==> src/rtl/fsm_mon_pkg.sv <==
// rtl/fsm_mon_pkg.sv - shared constants and transition rules for the ring FSM monitor
package fsm_mon_pkg;

    localparam int ST_W          = 3;
    localparam int NUM_STATES    = 7;
    localparam int CNT_W_DEF     = 16;
    localparam int LOG_DEPTH_DEF = 8;

    // Log entry layout: {from, to, dwell}, from in the MSBs
    localparam int DWELL_LSB = 0;

    typedef logic [ST_W-1:0] st_t;

    function automatic int to_lsb(input int cnt_w);
        return cnt_w;
    endfunction

    function automatic int from_lsb(input int cnt_w);
        return cnt_w + ST_W;
    endfunction

    function automatic st_t succ(input st_t f, input int num_states);
        return (int'(f) == num_states - 1) ? '0 : st_t'(f + 1'b1);
    endfunction

    // A jump to state 0 is the FSM's own synchronous reset and is always allowed
    function automatic logic is_legal(input st_t from, input st_t to, input int num_states);
        return (to == '0) || (to == succ(from, num_states));
    endfunction

endpackage

==> src/rtl/fsm_mon_fifo.sv <==
// rtl/fsm_mon_fifo.sv - show-ahead synchronous FIFO holding transition log entries
module fsm_mon_fifo #(
    parameter int WIDTH = 22,
    parameter int DEPTH = 8
) (
    input  logic                       clock,
    input  logic                       reset,
    input  logic                       flush,
    input  logic                       push,
    input  logic [WIDTH-1:0]           push_data,
    input  logic                       pop,
    output logic [WIDTH-1:0]           head,
    output logic                       valid,
    output logic [$clog2(DEPTH):0]     count,
    output logic                       full
);

    localparam int AW = $clog2(DEPTH);

    logic [WIDTH-1:0] mem [DEPTH];
    logic [AW-1:0]    rd_ptr;
    logic [AW-1:0]    wr_ptr;
    logic             do_pop;
    logic             do_push;

    assign valid   = (count != '0);
    assign full    = (count == (AW+1)'(DEPTH));
    assign head    = valid ? mem[rd_ptr] : '0;
    assign do_pop  = pop && valid;
    // A pop in the same cycle frees the slot the push needs
    assign do_push = push && (!full || do_pop);

    always_ff @(posedge clock or negedge reset) begin
        if (!reset) begin
            rd_ptr <= '0;
            wr_ptr <= '0;
            count  <= '0;
            for (int i = 0; i < DEPTH; i++) begin
                mem[i] <= '0;
            end
        end else if (flush) begin
            rd_ptr <= '0;
            wr_ptr <= '0;
            count  <= '0;
        end else begin
            if (do_push) begin
                mem[wr_ptr] <= push_data;
                wr_ptr      <= wr_ptr + 1'b1;
            end
            if (do_pop) begin
                rd_ptr <= rd_ptr + 1'b1;
            end
            case ({do_push, do_pop})
                2'b10:   count <= count + 1'b1;
                2'b01:   count <= count - 1'b1;
                default: count <= count;
            endcase
        end
    end

endmodule

==> src/rtl/fsm_monitor.sv <==
// rtl/fsm_monitor.sv - ring FSM observer: dwell timing, transition log, error and wrap tracking
module fsm_monitor
    import fsm_mon_pkg::*;
#(
    parameter int CNT_W      = 16,
    parameter int LOG_DEPTH  = 8,
    parameter int NUM_STATES = 7
) (
    input  logic                         clock,
    input  logic                         reset,
    input  logic [2:0]                   st_in,
    input  logic                         clear,
    input  logic                         log_ready,
    output logic                         log_valid,
    output logic [CNT_W+5:0]             log_data,
    output logic [$clog2(LOG_DEPTH):0]   log_count,
    output logic                         overflow,
    output logic                         err_illegal,
    output logic [2:0]                   err_state,
    output logic [CNT_W-1:0]             wrap_count,
    output logic [CNT_W-1:0]             dwell_cur
);

    localparam int LW       = CNT_W + 2 * ST_W;
    localparam int TO_LSB   = to_lsb(CNT_W);
    localparam int FROM_LSB = from_lsb(CNT_W);
    localparam logic [CNT_W-1:0] CNT_MAX = '1;
    localparam st_t LAST_ST = st_t'(NUM_STATES - 1);

    st_t            prev_st;
    logic           primed;
    logic           change;
    logic           bad_sample;
    logic           err_evt;
    logic           wrap_evt;
    logic           push;
    logic           pop;
    logic           full;
    logic [LW-1:0]  entry;

    assign change     = primed && (st_in != prev_st);
    assign bad_sample = (int'(st_in) >= NUM_STATES);
    assign err_evt    = bad_sample || (change && !is_legal(prev_st, st_in, NUM_STATES));
    assign wrap_evt   = change && (prev_st == LAST_ST) && (st_in == '0);
    assign push       = change && !clear;
    assign pop        = log_valid && log_ready;

    always_comb begin
        entry = '0;
        entry[DWELL_LSB +: CNT_W] = dwell_cur;
        entry[TO_LSB    +: ST_W]  = st_in;
        entry[FROM_LSB  +: ST_W]  = prev_st;
    end

    fsm_mon_fifo #(
        .WIDTH (LW),
        .DEPTH (LOG_DEPTH)
    ) u_log (
        .clock     (clock),
        .reset     (reset),
        .flush     (clear),
        .push      (push),
        .push_data (entry),
        .pop       (pop),
        .head      (log_data),
        .valid     (log_valid),
        .count     (log_count),
        .full      (full)
    );

    // Sampler and dwell counter run regardless of clear
    always_ff @(posedge clock or negedge reset) begin
        if (!reset) begin
            prev_st   <= '0;
            primed    <= 1'b0;
            dwell_cur <= '0;
        end else begin
            prev_st <= st_in;
            primed  <= 1'b1;
            if (!primed || change) begin
                dwell_cur <= CNT_W'(1);
            end else if (dwell_cur != CNT_MAX) begin
                dwell_cur <= dwell_cur + 1'b1;
            end
        end
    end

    always_ff @(posedge clock or negedge reset) begin
        if (!reset) begin
            overflow    <= 1'b0;
            err_illegal <= 1'b0;
            err_state   <= '0;
            wrap_count  <= '0;
        end else if (clear) begin
            overflow    <= 1'b0;
            err_illegal <= 1'b0;
            err_state   <= '0;
            wrap_count  <= '0;
        end else begin
            if (push && full && !pop) begin
                overflow <= 1'b1;
            end
            // err_state keeps the first offending sample only
            if (err_evt) begin
                err_illegal <= 1'b1;
                if (!err_illegal) begin
                    err_state <= st_in;
                end
            end
            if (wrap_evt && (wrap_count != CNT_MAX)) begin
                wrap_count <= wrap_count + 1'b1;
            end
        end
    end

endmodule

==> config.mk <==
export PLATFORM = ihp-sg13g2
export DESIGN_NAME = fsm_monitor
export DESIGN_NICKNAME = d
export VERILOG_FILES = /design/src/rtl/fsm_mon_pkg.sv /design/src/rtl/fsm_mon_fifo.sv /design/src/rtl/fsm_monitor.sv
export SDC_FILE = /design/constraint.sdc
export NUM_CORES = 1
export LEC_CHECK = 0
export BUFFER_PORTS_ARGS = -buffer_cell sg13g2_buf_2
export CORE_MARGIN = 35
export CORE_UTILIZATION = 38
export CTS_CLUSTER_SIZE = 8
export DETAILED_ROUTE_END_ITERATION = 8
export GPL_ROUTABILITY_DRIVEN = 0
export PLACE_DENSITY = 0.58
export SETUP_SLACK_MARGIN = 0.4
export SYNTH_ARGS = -nofsm -noshare
export SYNTH_HDL_FRONTEND = slang
export SYNTH_HIERARCHICAL = 1
export SYNTH_SLANG_ARGS = --single-unit
export TNS_END_PERCENT = 10
==> constraint.sdc <==
create_clock -name clock -period 3.2 [get_ports clock]
set_input_delay 0.16 -clock clock [delete_from_list [all_inputs] [get_ports clock]]
set_output_delay 0.16 -clock clock [all_outputs]
set_load 0.02 [all_outputs]
== Word-level counts from Yosys, hierarchy flattened ==
Cells that the tools add are included.
Widths: inputs -> output; s select.
Storage, ports and cells
  flip-flop bits (word level): 227
  input port bits: 7
  word-level logic and storage cells: 99
Operators by class
  $add $sub $neg: 7
  magnitude comparators: 4
  equality and inequality tests: 10
  multiplexer cells: 25
  bitwise logic cells: 3
  reduce and logical (&&, ||, !) cells: 32
Operators with widths (count)
  $bwmux 176: 1
  $mux 22: 4
  $bmux 22 s3: 1
  $demux 22 s3: 1
  $mux 16: 4
  $add 16x1->16 const B: 2
  $ne 16x16->1 const B: 2
  $mux 3: 8
  $logic_and 1x1->1: 12
  $reduce_bool 2->1: 6
  $add 3x1->3 const B: 3
  $ge 4x4->1 const B: 2
  $not 3->4: 2
  $pmux 4 s2: 1
  $logic_not 1->1: 5
  $add 4x1->4 const B: 1
  $eq 4x4->1 const B: 1
  $logic_or 1x1->1: 4
  $lt 4x1->1 const B: 1
  $mux 1: 4
  $mux 4: 1
  $reduce_and 2->1: 2
  $reduce_bool 4->1: 1
  $sub 4x1->4 const B: 1
  other kinds (11): 11

== Logic depth before layout (Yosys ltp) ==
Gate-level depths: netlist (run 1).
  depth in word-level cells: 9
  mapped depth: 10

== By module ==
Netlist (run 1), hierarchy kept.
By module, submodules not included
  fsm_mon_fifo: instances 1, cells each 591, area an instance 16091.9 µm², sequential area each 9111.9 µm²
  fsm_monitor: instances 1, cells each 214, area an instance 3737.7 µm², sequential area each 2008.5 µm²

== Least setup slack after synthesis (run 1) ==
Ideal clock, no wire load.
  path type: register -> register
  start point: reg u_log.count[0]
  end point: reg u_log/mem[67] in the netlist's numbering
  arrival time: 1537 ps
  data required time: 3078 ps
  slack: 1541 ps
  cell stages (with the launch flop): 11
  clock period less this slack: 1659 ps
  path through: dfrbpq_1 > buf_2 > or4_1 > buf_2 > and2_1 > nand2b_1 > o21ai_1 > nand3b_1 > buf_8 > buf_16 > mux2_1
Between the ends
  longest elaborated chain between the ends: 6
  elaborated cells on any way between the ends: 8
  classes of those cells: eq/ne: 1; reduce/logical: 7
RTL lines
  start, declared: line fsm_mon_fifo.sv:14  | output logic [$clog2(DEPTH):0] count,
  start signal, assigned: line fsm_mon_fifo.sv:54  | 2'b10: count <= count + 1'b1;
  start signal, assigned: line fsm_mon_fifo.sv:55  | 2'b01: count <= count - 1'b1;
  start signal, assigned: line fsm_mon_fifo.sv:56  | default: count <= count;
  $reduce_bool 4->1: line fsm_mon_fifo.sv:26  | assign valid = (count != '0);
  via log_valid: line fsm_monitor.sv:14  | output logic log_valid,
  $logic_and 1x1->1: line fsm_monitor.sv:46  | assign pop = log_valid && log_ready;
  via pop: line fsm_monitor.sv:37  | logic pop;
  $logic_and 1x1->1: line fsm_mon_fifo.sv:29  | assign do_pop = pop && valid;
  $logic_or 1x1->1: line fsm_mon_fifo.sv:31  | assign do_push = push && (!full || do_pop);
  $logic_and 1x1->1: line fsm_mon_fifo.sv:31
  $reduce_and 2->1 (no source line)
  end signal, assigned by index: line fsm_mon_fifo.sv:47  | mem[wr_ptr] <= push_data;
  end, declared: line fsm_mon_fifo.sv:20  | logic [WIDTH-1:0] mem [DEPTH];
The timed path passes the listed nets, and every way through them passes these cells.
A chain may end at the register's enable or synchronous reset.

== Worst setup path after layout (run 1) ==
  start point: reg prev_st[2]
  end point: reg u_log/mem[170] in the netlist's numbering
Between the ends
  longest elaborated chain between the ends: 5
RTL lines
  start, declared: line fsm_monitor.sv:30  | st_t prev_st;
  start signal, assigned: line fsm_monitor.sv:78  | prev_st <= st_in;
  $ne 3x3->1: line fsm_monitor.sv:41  | assign change = primed && (st_in != prev_st);
  $logic_and 1x1->1: line fsm_monitor.sv:41
  $logic_and 1x1->1: line fsm_monitor.sv:45  | assign push = change && !clear;
  via push: line fsm_monitor.sv:36  | logic push;
  $logic_and 1x1->1: line fsm_mon_fifo.sv:31
  $reduce_and 2->1 (no source line)
The timed path passes the listed nets, and every way through them passes these cells.

==> metrics, run 1 <==
outcome=finished clean; CTS tree=done; first-pass GRT wire length=55.1 mm; max-fanout violation count=0; n_diodes=0; vias per inst=6.77; Metal2 wire length=18.2 mm; synth warn=4; PostCTS Resize Cnt=0; slowest stage delay, CP=430 ps; post-synthesis sequential area ratio=about 56%; Worst-Margin Slew=525 ps; Tot GR Track Use=5.31%; Fin Hold WS=approximately 17 ps; Skew-Pair Late Insertion Delay=300 ps; clock-pin slew on the worst setup and hold paths=20 ps; commonest non-fill, non-tap cell in the layout=dfrbpq_1; die area=89100 µm²; final hold violation count=0; drt first pass iters=4; Port Buffers=70; Starting Density=39.0%; Worst Clk Skew=~9 ps; Well Taps=0; Core Util, Final=43.6%; Cell Rows=59; most frequent cells in the layout=dfrbpq_1, mux2_1, buf_1; Die Wd=approximately 300 µm; Post-Syn Area=19800 µm²; Synth Instances=805; Post-Syn Nets=812; number of distinct library cells after synthesis=37; hold-fix buffers at CTS=0; Tcrit/Tclk final=70.1%; drt drc=0; Via Count=6537; root buffer cell=buf_8; share of cells above drive strength 1=13.0%; Core Box Area=50800 µm²; Layout area overhead=11.7%; fin nets=roughly 970; max-slew violations=0; CP max-delay cell=nand3_1; Worst EP required=3370 ps; pwr dens=306 nW/µm²; CP Data Arrival Time=2420 ps; Worst IR Drop VDD=2460 µV; crit path cell chain=xor2_1 -> nor3_1 -> nand2b_1 -> nor2_1 -> nand2b_1 -> nor2_1 -> nand3_1 -> buf_1 -> mux2_1; max cap viols=0; largest net degree at the start of global routing=9; Worst Setup Start Kind=flip-flop; die height=about 300 µm; most used flip-flop cell after synthesis=dfrbpq_1; Filler cells=2895; final wirelength=between 30 and 40 mm; WS Path Type=reg -> reg; HPWL Detailed=26.7 mm; Metal4 WL=around 280 µm; I/O pin total=71; Syn Area/Cell=~25 µm²; DRT antenna net count=0; H-tree Lvls=3; # clock sinks=227; placed insts=about 920; vias in the first global route=7386; FMAX=446 MHz; total grt overflow=0; Worst setup EP type=flip-flop; number of CTS-inserted buffers=38; setup_tns=0 ps; Pleak=1.94 µW; non-filler cells, final=966; Post-CTS Setup Inserts=0; Rel. slew slack=79.1%; Crit Path Max Fanout=8; DR WL/cell=~38 µm; unrepaired setup endpoints after global routing=false; initial antenna violation count=0; Initial DRC Count=238; routed wl Metal3=17.9 mm; Synth Register Bits=227; Final Setup Violations=0; fin crit period=between 2000 and 2500 ps; Hold Path Class=in -> reg; Max clock buf depth=3
worst max-delay path: cells and delay by family, from the launching register on:
| family | cells | cell delay, ps |
|---|---|---|
| mux | 1 | 170 |
| xor+xnor | 1 | 200 |
| simple gates | 6 | 1230 |
| flops | 1 | 240 |
| buf+inv | 1 | 280 |
flip-flops by register name, summed over array words and instances, names as in the netlist:
signal,cells
dwell_cur,16
u_log/count,4
err_illegal,1
overflow,1
prev_st,3
err_state,3
primed,1
wrap_count,16
u_log/rd_ptr,3
u_log/mem,176
u_log/wr_ptr,3
metal layers:
layer,global-route usage (%),share of wire [%],up-vias
Metal4,0,0.77,2
Metal3,9.58,49,53
Metal5,0,0.036,-
Metal1,-,-,3442
Metal2,11.8,50,3040
through the flow:
stage | setup WS, ps | power (µW) | instance area [µm²]
final | 956 | 6780 | 22200
after global routing | 700 | 6940 | 22200
after CTS | 950 | 6810 | 22200
after detailed placement | 987 | 4260 | 20400
after global placement | 1060 | 4260 | 20400
after floorplan | 1540 | 4150 | 19800
where the power goes:
| part | internal [µW] | switching (µW) | total, µW |
|---|---|---|---|
| logic | 115 | 128 | 244 |
| registers | 3940 | 34.5 | 3980 |
| clock network | 1700 | 857 | 2560 |
final cells by class:
type | count | area, µm² | area share (%)
Inverter | 10 | 54.4 | 0.246
Multi-Input combinational cell | 497 | 7760 | 35.0
Clock buffer | 42 | 1710 | 7.71
Tie cell | 1 | 7.26 | 0.0328
Sequential cell | 227 | 11100 | 50.2
Timing Repair Buffer | 189 | 1500 | 6.78
Yosys cell counts (2+ instances only):
| master | instances | area [µm²] |
|---|---|---|
| nor3_1 | 17 | 154 |
| and4_1 | 4 | 58.1 |
| buf_2 | 16 | 145 |
| mux4_1 | 45 | 1710 |
| nand3b_1 | 3 | 38.1 |
| nand3_1 | 15 | 136 |
| a21o_1 | 26 | 330 |
| a221oi_1 | 4 | 58.1 |
| a21oi_1 | 18 | 163 |
| nand4_1 | 11 | 120 |
| nor2b_1 | 36 | 327 |
| nor4_1 | 4 | 43.5 |
| nor3_2 | 4 | 65.3 |
| or2_1 | 2 | 18.1 |
| and2_1 | 5 | 45.4 |
| and3_1 | 4 | 50.8 |
| dfrbpq_1 | 227 | 11100 |
| mux2_2 | 4 | 79.8 |
| buf_1 | 34 | 247 |
| nand2_1 | 21 | 152 |
| or3_1 | 2 | 25.4 |
| inv_1 | 10 | 54.4 |
| nand2b_1 | 7 | 63.5 |
| buf_8 | 12 | 283 |
| buf_4 | 5 | 72.6 |
| xnor2_1 | 9 | 131 |
| nor2_1 | 42 | 305 |
| or4_1 | 2 | 29.0 |
| xor2_1 | 21 | 305 |
| mux2_1 | 174 | 3160 |
| o21ai_1 | 12 | 109 |
| nor4_2 | 2 | 43.5 |
| buf_16 | 3 | 136 |
cells by family after synthesis:
kind of cell	count (synthesis)	synth area share, %
buffers and inverters	80	4.73
AOI/OAI and AO/OA	62	3.46
xor gates and xnor gates	30	2.20
muxes	223	25.0
other	1	0.0366
DFF	227	56.1
and+or+nand+nor	182	8.53
worst paths after layout:
check / start / cells past startpoint / slack, ps / endpoint
min: st_in[1] / 1 / 20 / prev_st[1]
max in group asynchronous: reset / 5 / 2080 / u_log/mem[144]
min in group asynchronous: reset / 1 / 130 / wrap_count[11]
min reg2reg: overflow / 2 / 290 / overflow
max reg2reg: prev_st[2] / 9 / 960 / u_log/mem[170]
max: prev_st[2] / 9 / 960 / u_log/mem[170]
Power figures use the tool's default switching activity.
==> run 2: changes to the inputs <==
- PLACE_DENSITY: 0.58 -> 0.6
- clock period: 3.2 -> 2 ns (I/O delays scaled with it)
==> metrics, run 2 (synthesized netlist as in run 1, its figures left out) <==
share of cells above drive strength 1=18.7% (+5.7 points); drt first pass iters=4 (unchanged); max reg flops=176 (unchanged); CTS tree=done; Fin Hold WS=91.0 ps (+73.7 ps); most used cell, CP=buf_8; H-tree Lvls=3 (unchanged); Final Setup Violations=0 (unchanged); final wirelength=36.0 mm (-0.93%); fin crit period=approximately 1600 ps; Worst setup EP type=output pin; pwr dens=474 nW/µm² (+55%); Skew-Pair Late Insertion Delay=290 ps (about the same); CP max-delay cell=dfrbpq_2; Largest regs=u_log/mem x176, dwell_cur x16, wrap_count x16; first-pass GRT wire length=54.8 mm (-0.55%); Port Buffers=70 (unchanged); Tot GR Track Use=5.22% (-0.084 points); Die Wd=298 µm (unchanged); Tcrit/Tclk final=77.8%; hold path start=st_in[0]; FMAX=643 MHz; root buffer cell=buf_8; most frequent cells in the layout=dfrbpq_1, mux2_1, buf_1; clock-pin slew on the worst setup and hold paths=30 ps (about the same); Well Taps=0 (unchanged); launch point of the worst path=u_log/rd_ptr[2]; Pleak=1.91 µW (-1.5%); Max clock buf depth=3 (unchanged); fin nets=1026 (+5.7%); Layout area overhead=15.7%; outcome=finished clean; DR WL/cell=35.3 µm (-6.3%); number of CTS-inserted buffers=38 (unchanged); WS Path Type=reg -> out; Hold Path Class=in -> reg; commonest non-fill, non-tap cell in the layout=dfrbpq_1; Starting Density=39.0% (unchanged); Crit Path Max Fanout=8 (unchanged); total grt overflow=0 (unchanged); max-fanout violation count=0 (unchanged); Initial DRC Count=241 (+1.3%); Multi-input gate area=7780 µm² (+0.26%); final hold violation count=0 (unchanged); Rel. slew slack=88.5% (+9.5 points); vias in the first global route=7541 (+2.1%); Core Box Area=50800 µm² (unchanged); vias per inst=6.64 (-1.8%); slowest stage delay, CP=290 ps (-140 ps); FF+latch area=11100 µm² (about the same); crit path cell chain=buf_8 -> buf_8 -> buf_1 -> mux4_1 -> a21o_1 -> buf_2; Filler cells=2837 (-2.0%); Worst Path Buf+Inv=4 (+3); die area=89100 µm² (unchanged); largest net degree at the start of global routing=9 (unchanged); Worst Clk Skew=10.5 ps (+1.50 ps); Top reg by flops=u_log/mem; R2R Path Start=u_log/count[0]; Via Count=6784 (+3.8%); die height=298 µm (unchanged); DRT antenna net count=0 (unchanged); Worst Setup Start Kind=flip-flop; CP top delay family=buffers and inverters; max cap viols=0 (unchanged); Core Util, Final=45.1% (+1.5 points); # clock sinks=227 (unchanged); n_diodes=0 (unchanged); Worst-Margin Slew=287 ps (-238 ps); I/O pin total=71 (unchanged); setup_tns=0 ps (unchanged); Cell Rows=59 (unchanged); drt drc=0 (unchanged); initial antenna violation count=0 (unchanged); CP Data Arrival Time=1460 ps (-960 ps); HPWL Detailed=26.4 mm (-1.0%); unrepaired setup endpoints after global routing=true; max-slew violations=0 (unchanged); Worst IR Drop VDD=5290 µV (+110%); Worst EP required=1900 ps (-1470 ps)
-- run 2: changes by cell type in the layout (fill, tap and decap cells not counted), sizes merged --
cell	delta
buf	+54
dlygate4sd3	+1
-- run 2: final timing paths --
| check | endpoint | slack [ps] | depth (start not counted) |
|---|---|---|---|
| max in group asynchronous | u_log/mem[129] | 1160 | 4 |
| worst min register to register | overflow | 300 | 2 |
| worst min-delay path | prev_st[0] | 90 | 2 |
| worst max-delay path | log_data[21] | 440 | 6 |
| min in group asynchronous | u_log/mem[25] | 150 | 2 |
| worst max register to register | u_log/mem[22] | 450 | 9 |
-- run 2: stage by stage --
step	worst slack (ps)	area (µm²)	cells	power, µW
2_1_floorplan	423	19900	805	6650
3_3_place_gp	100	20800	946	6820
3_5_place_dp	50.9	20800	946	6820
4_1_cts	364	22700	996	10900
5_1_grt	325	22900	1021	11100
6_report	444	22900	1021	10900
-- run 2: repair_timing --
| action | 4_1_cts | 5_1_grt |
|---|---|---|
| endpoints found under the hold margin | 1 | 0 |
| pin swaps | 7 | 5 |
| setup endpoints to repair | 193 | 152 |
| gates resized for setup | 34 | 19 |
| hold buffers | 1 | 0 |
| setup buffers | 7 | 25 |
-- run 2: area by class of cell --
cell class | instances | share of cell area [%]
sequential | 227 | 48.5
multi-input combinational | 497 | 33.9
timing repair buffer | 244 | 9.82
clock buffer | 42 | 7.45
inverter | 10 | 0.237
tie | 1 | 0.0316
-- run 2: metal layers --
layer	routed length, µm	up-vias	global-route usage [%]	share of wire [%]
Metal2	18400	3191	11.7	51
Metal4	148	0	0	0.41
Metal5	0	-	0	0
Metal1	-	3550	-	-
Metal3	17400	43	9.42	48
-- run 2: report_power, final --
part	switching [µW]	internal, µW	total (µW)
Sequential	52.0	6310	6370
Combinational	210	208	418
Clock	1360	2720	4080
Total	1620	9240	10900
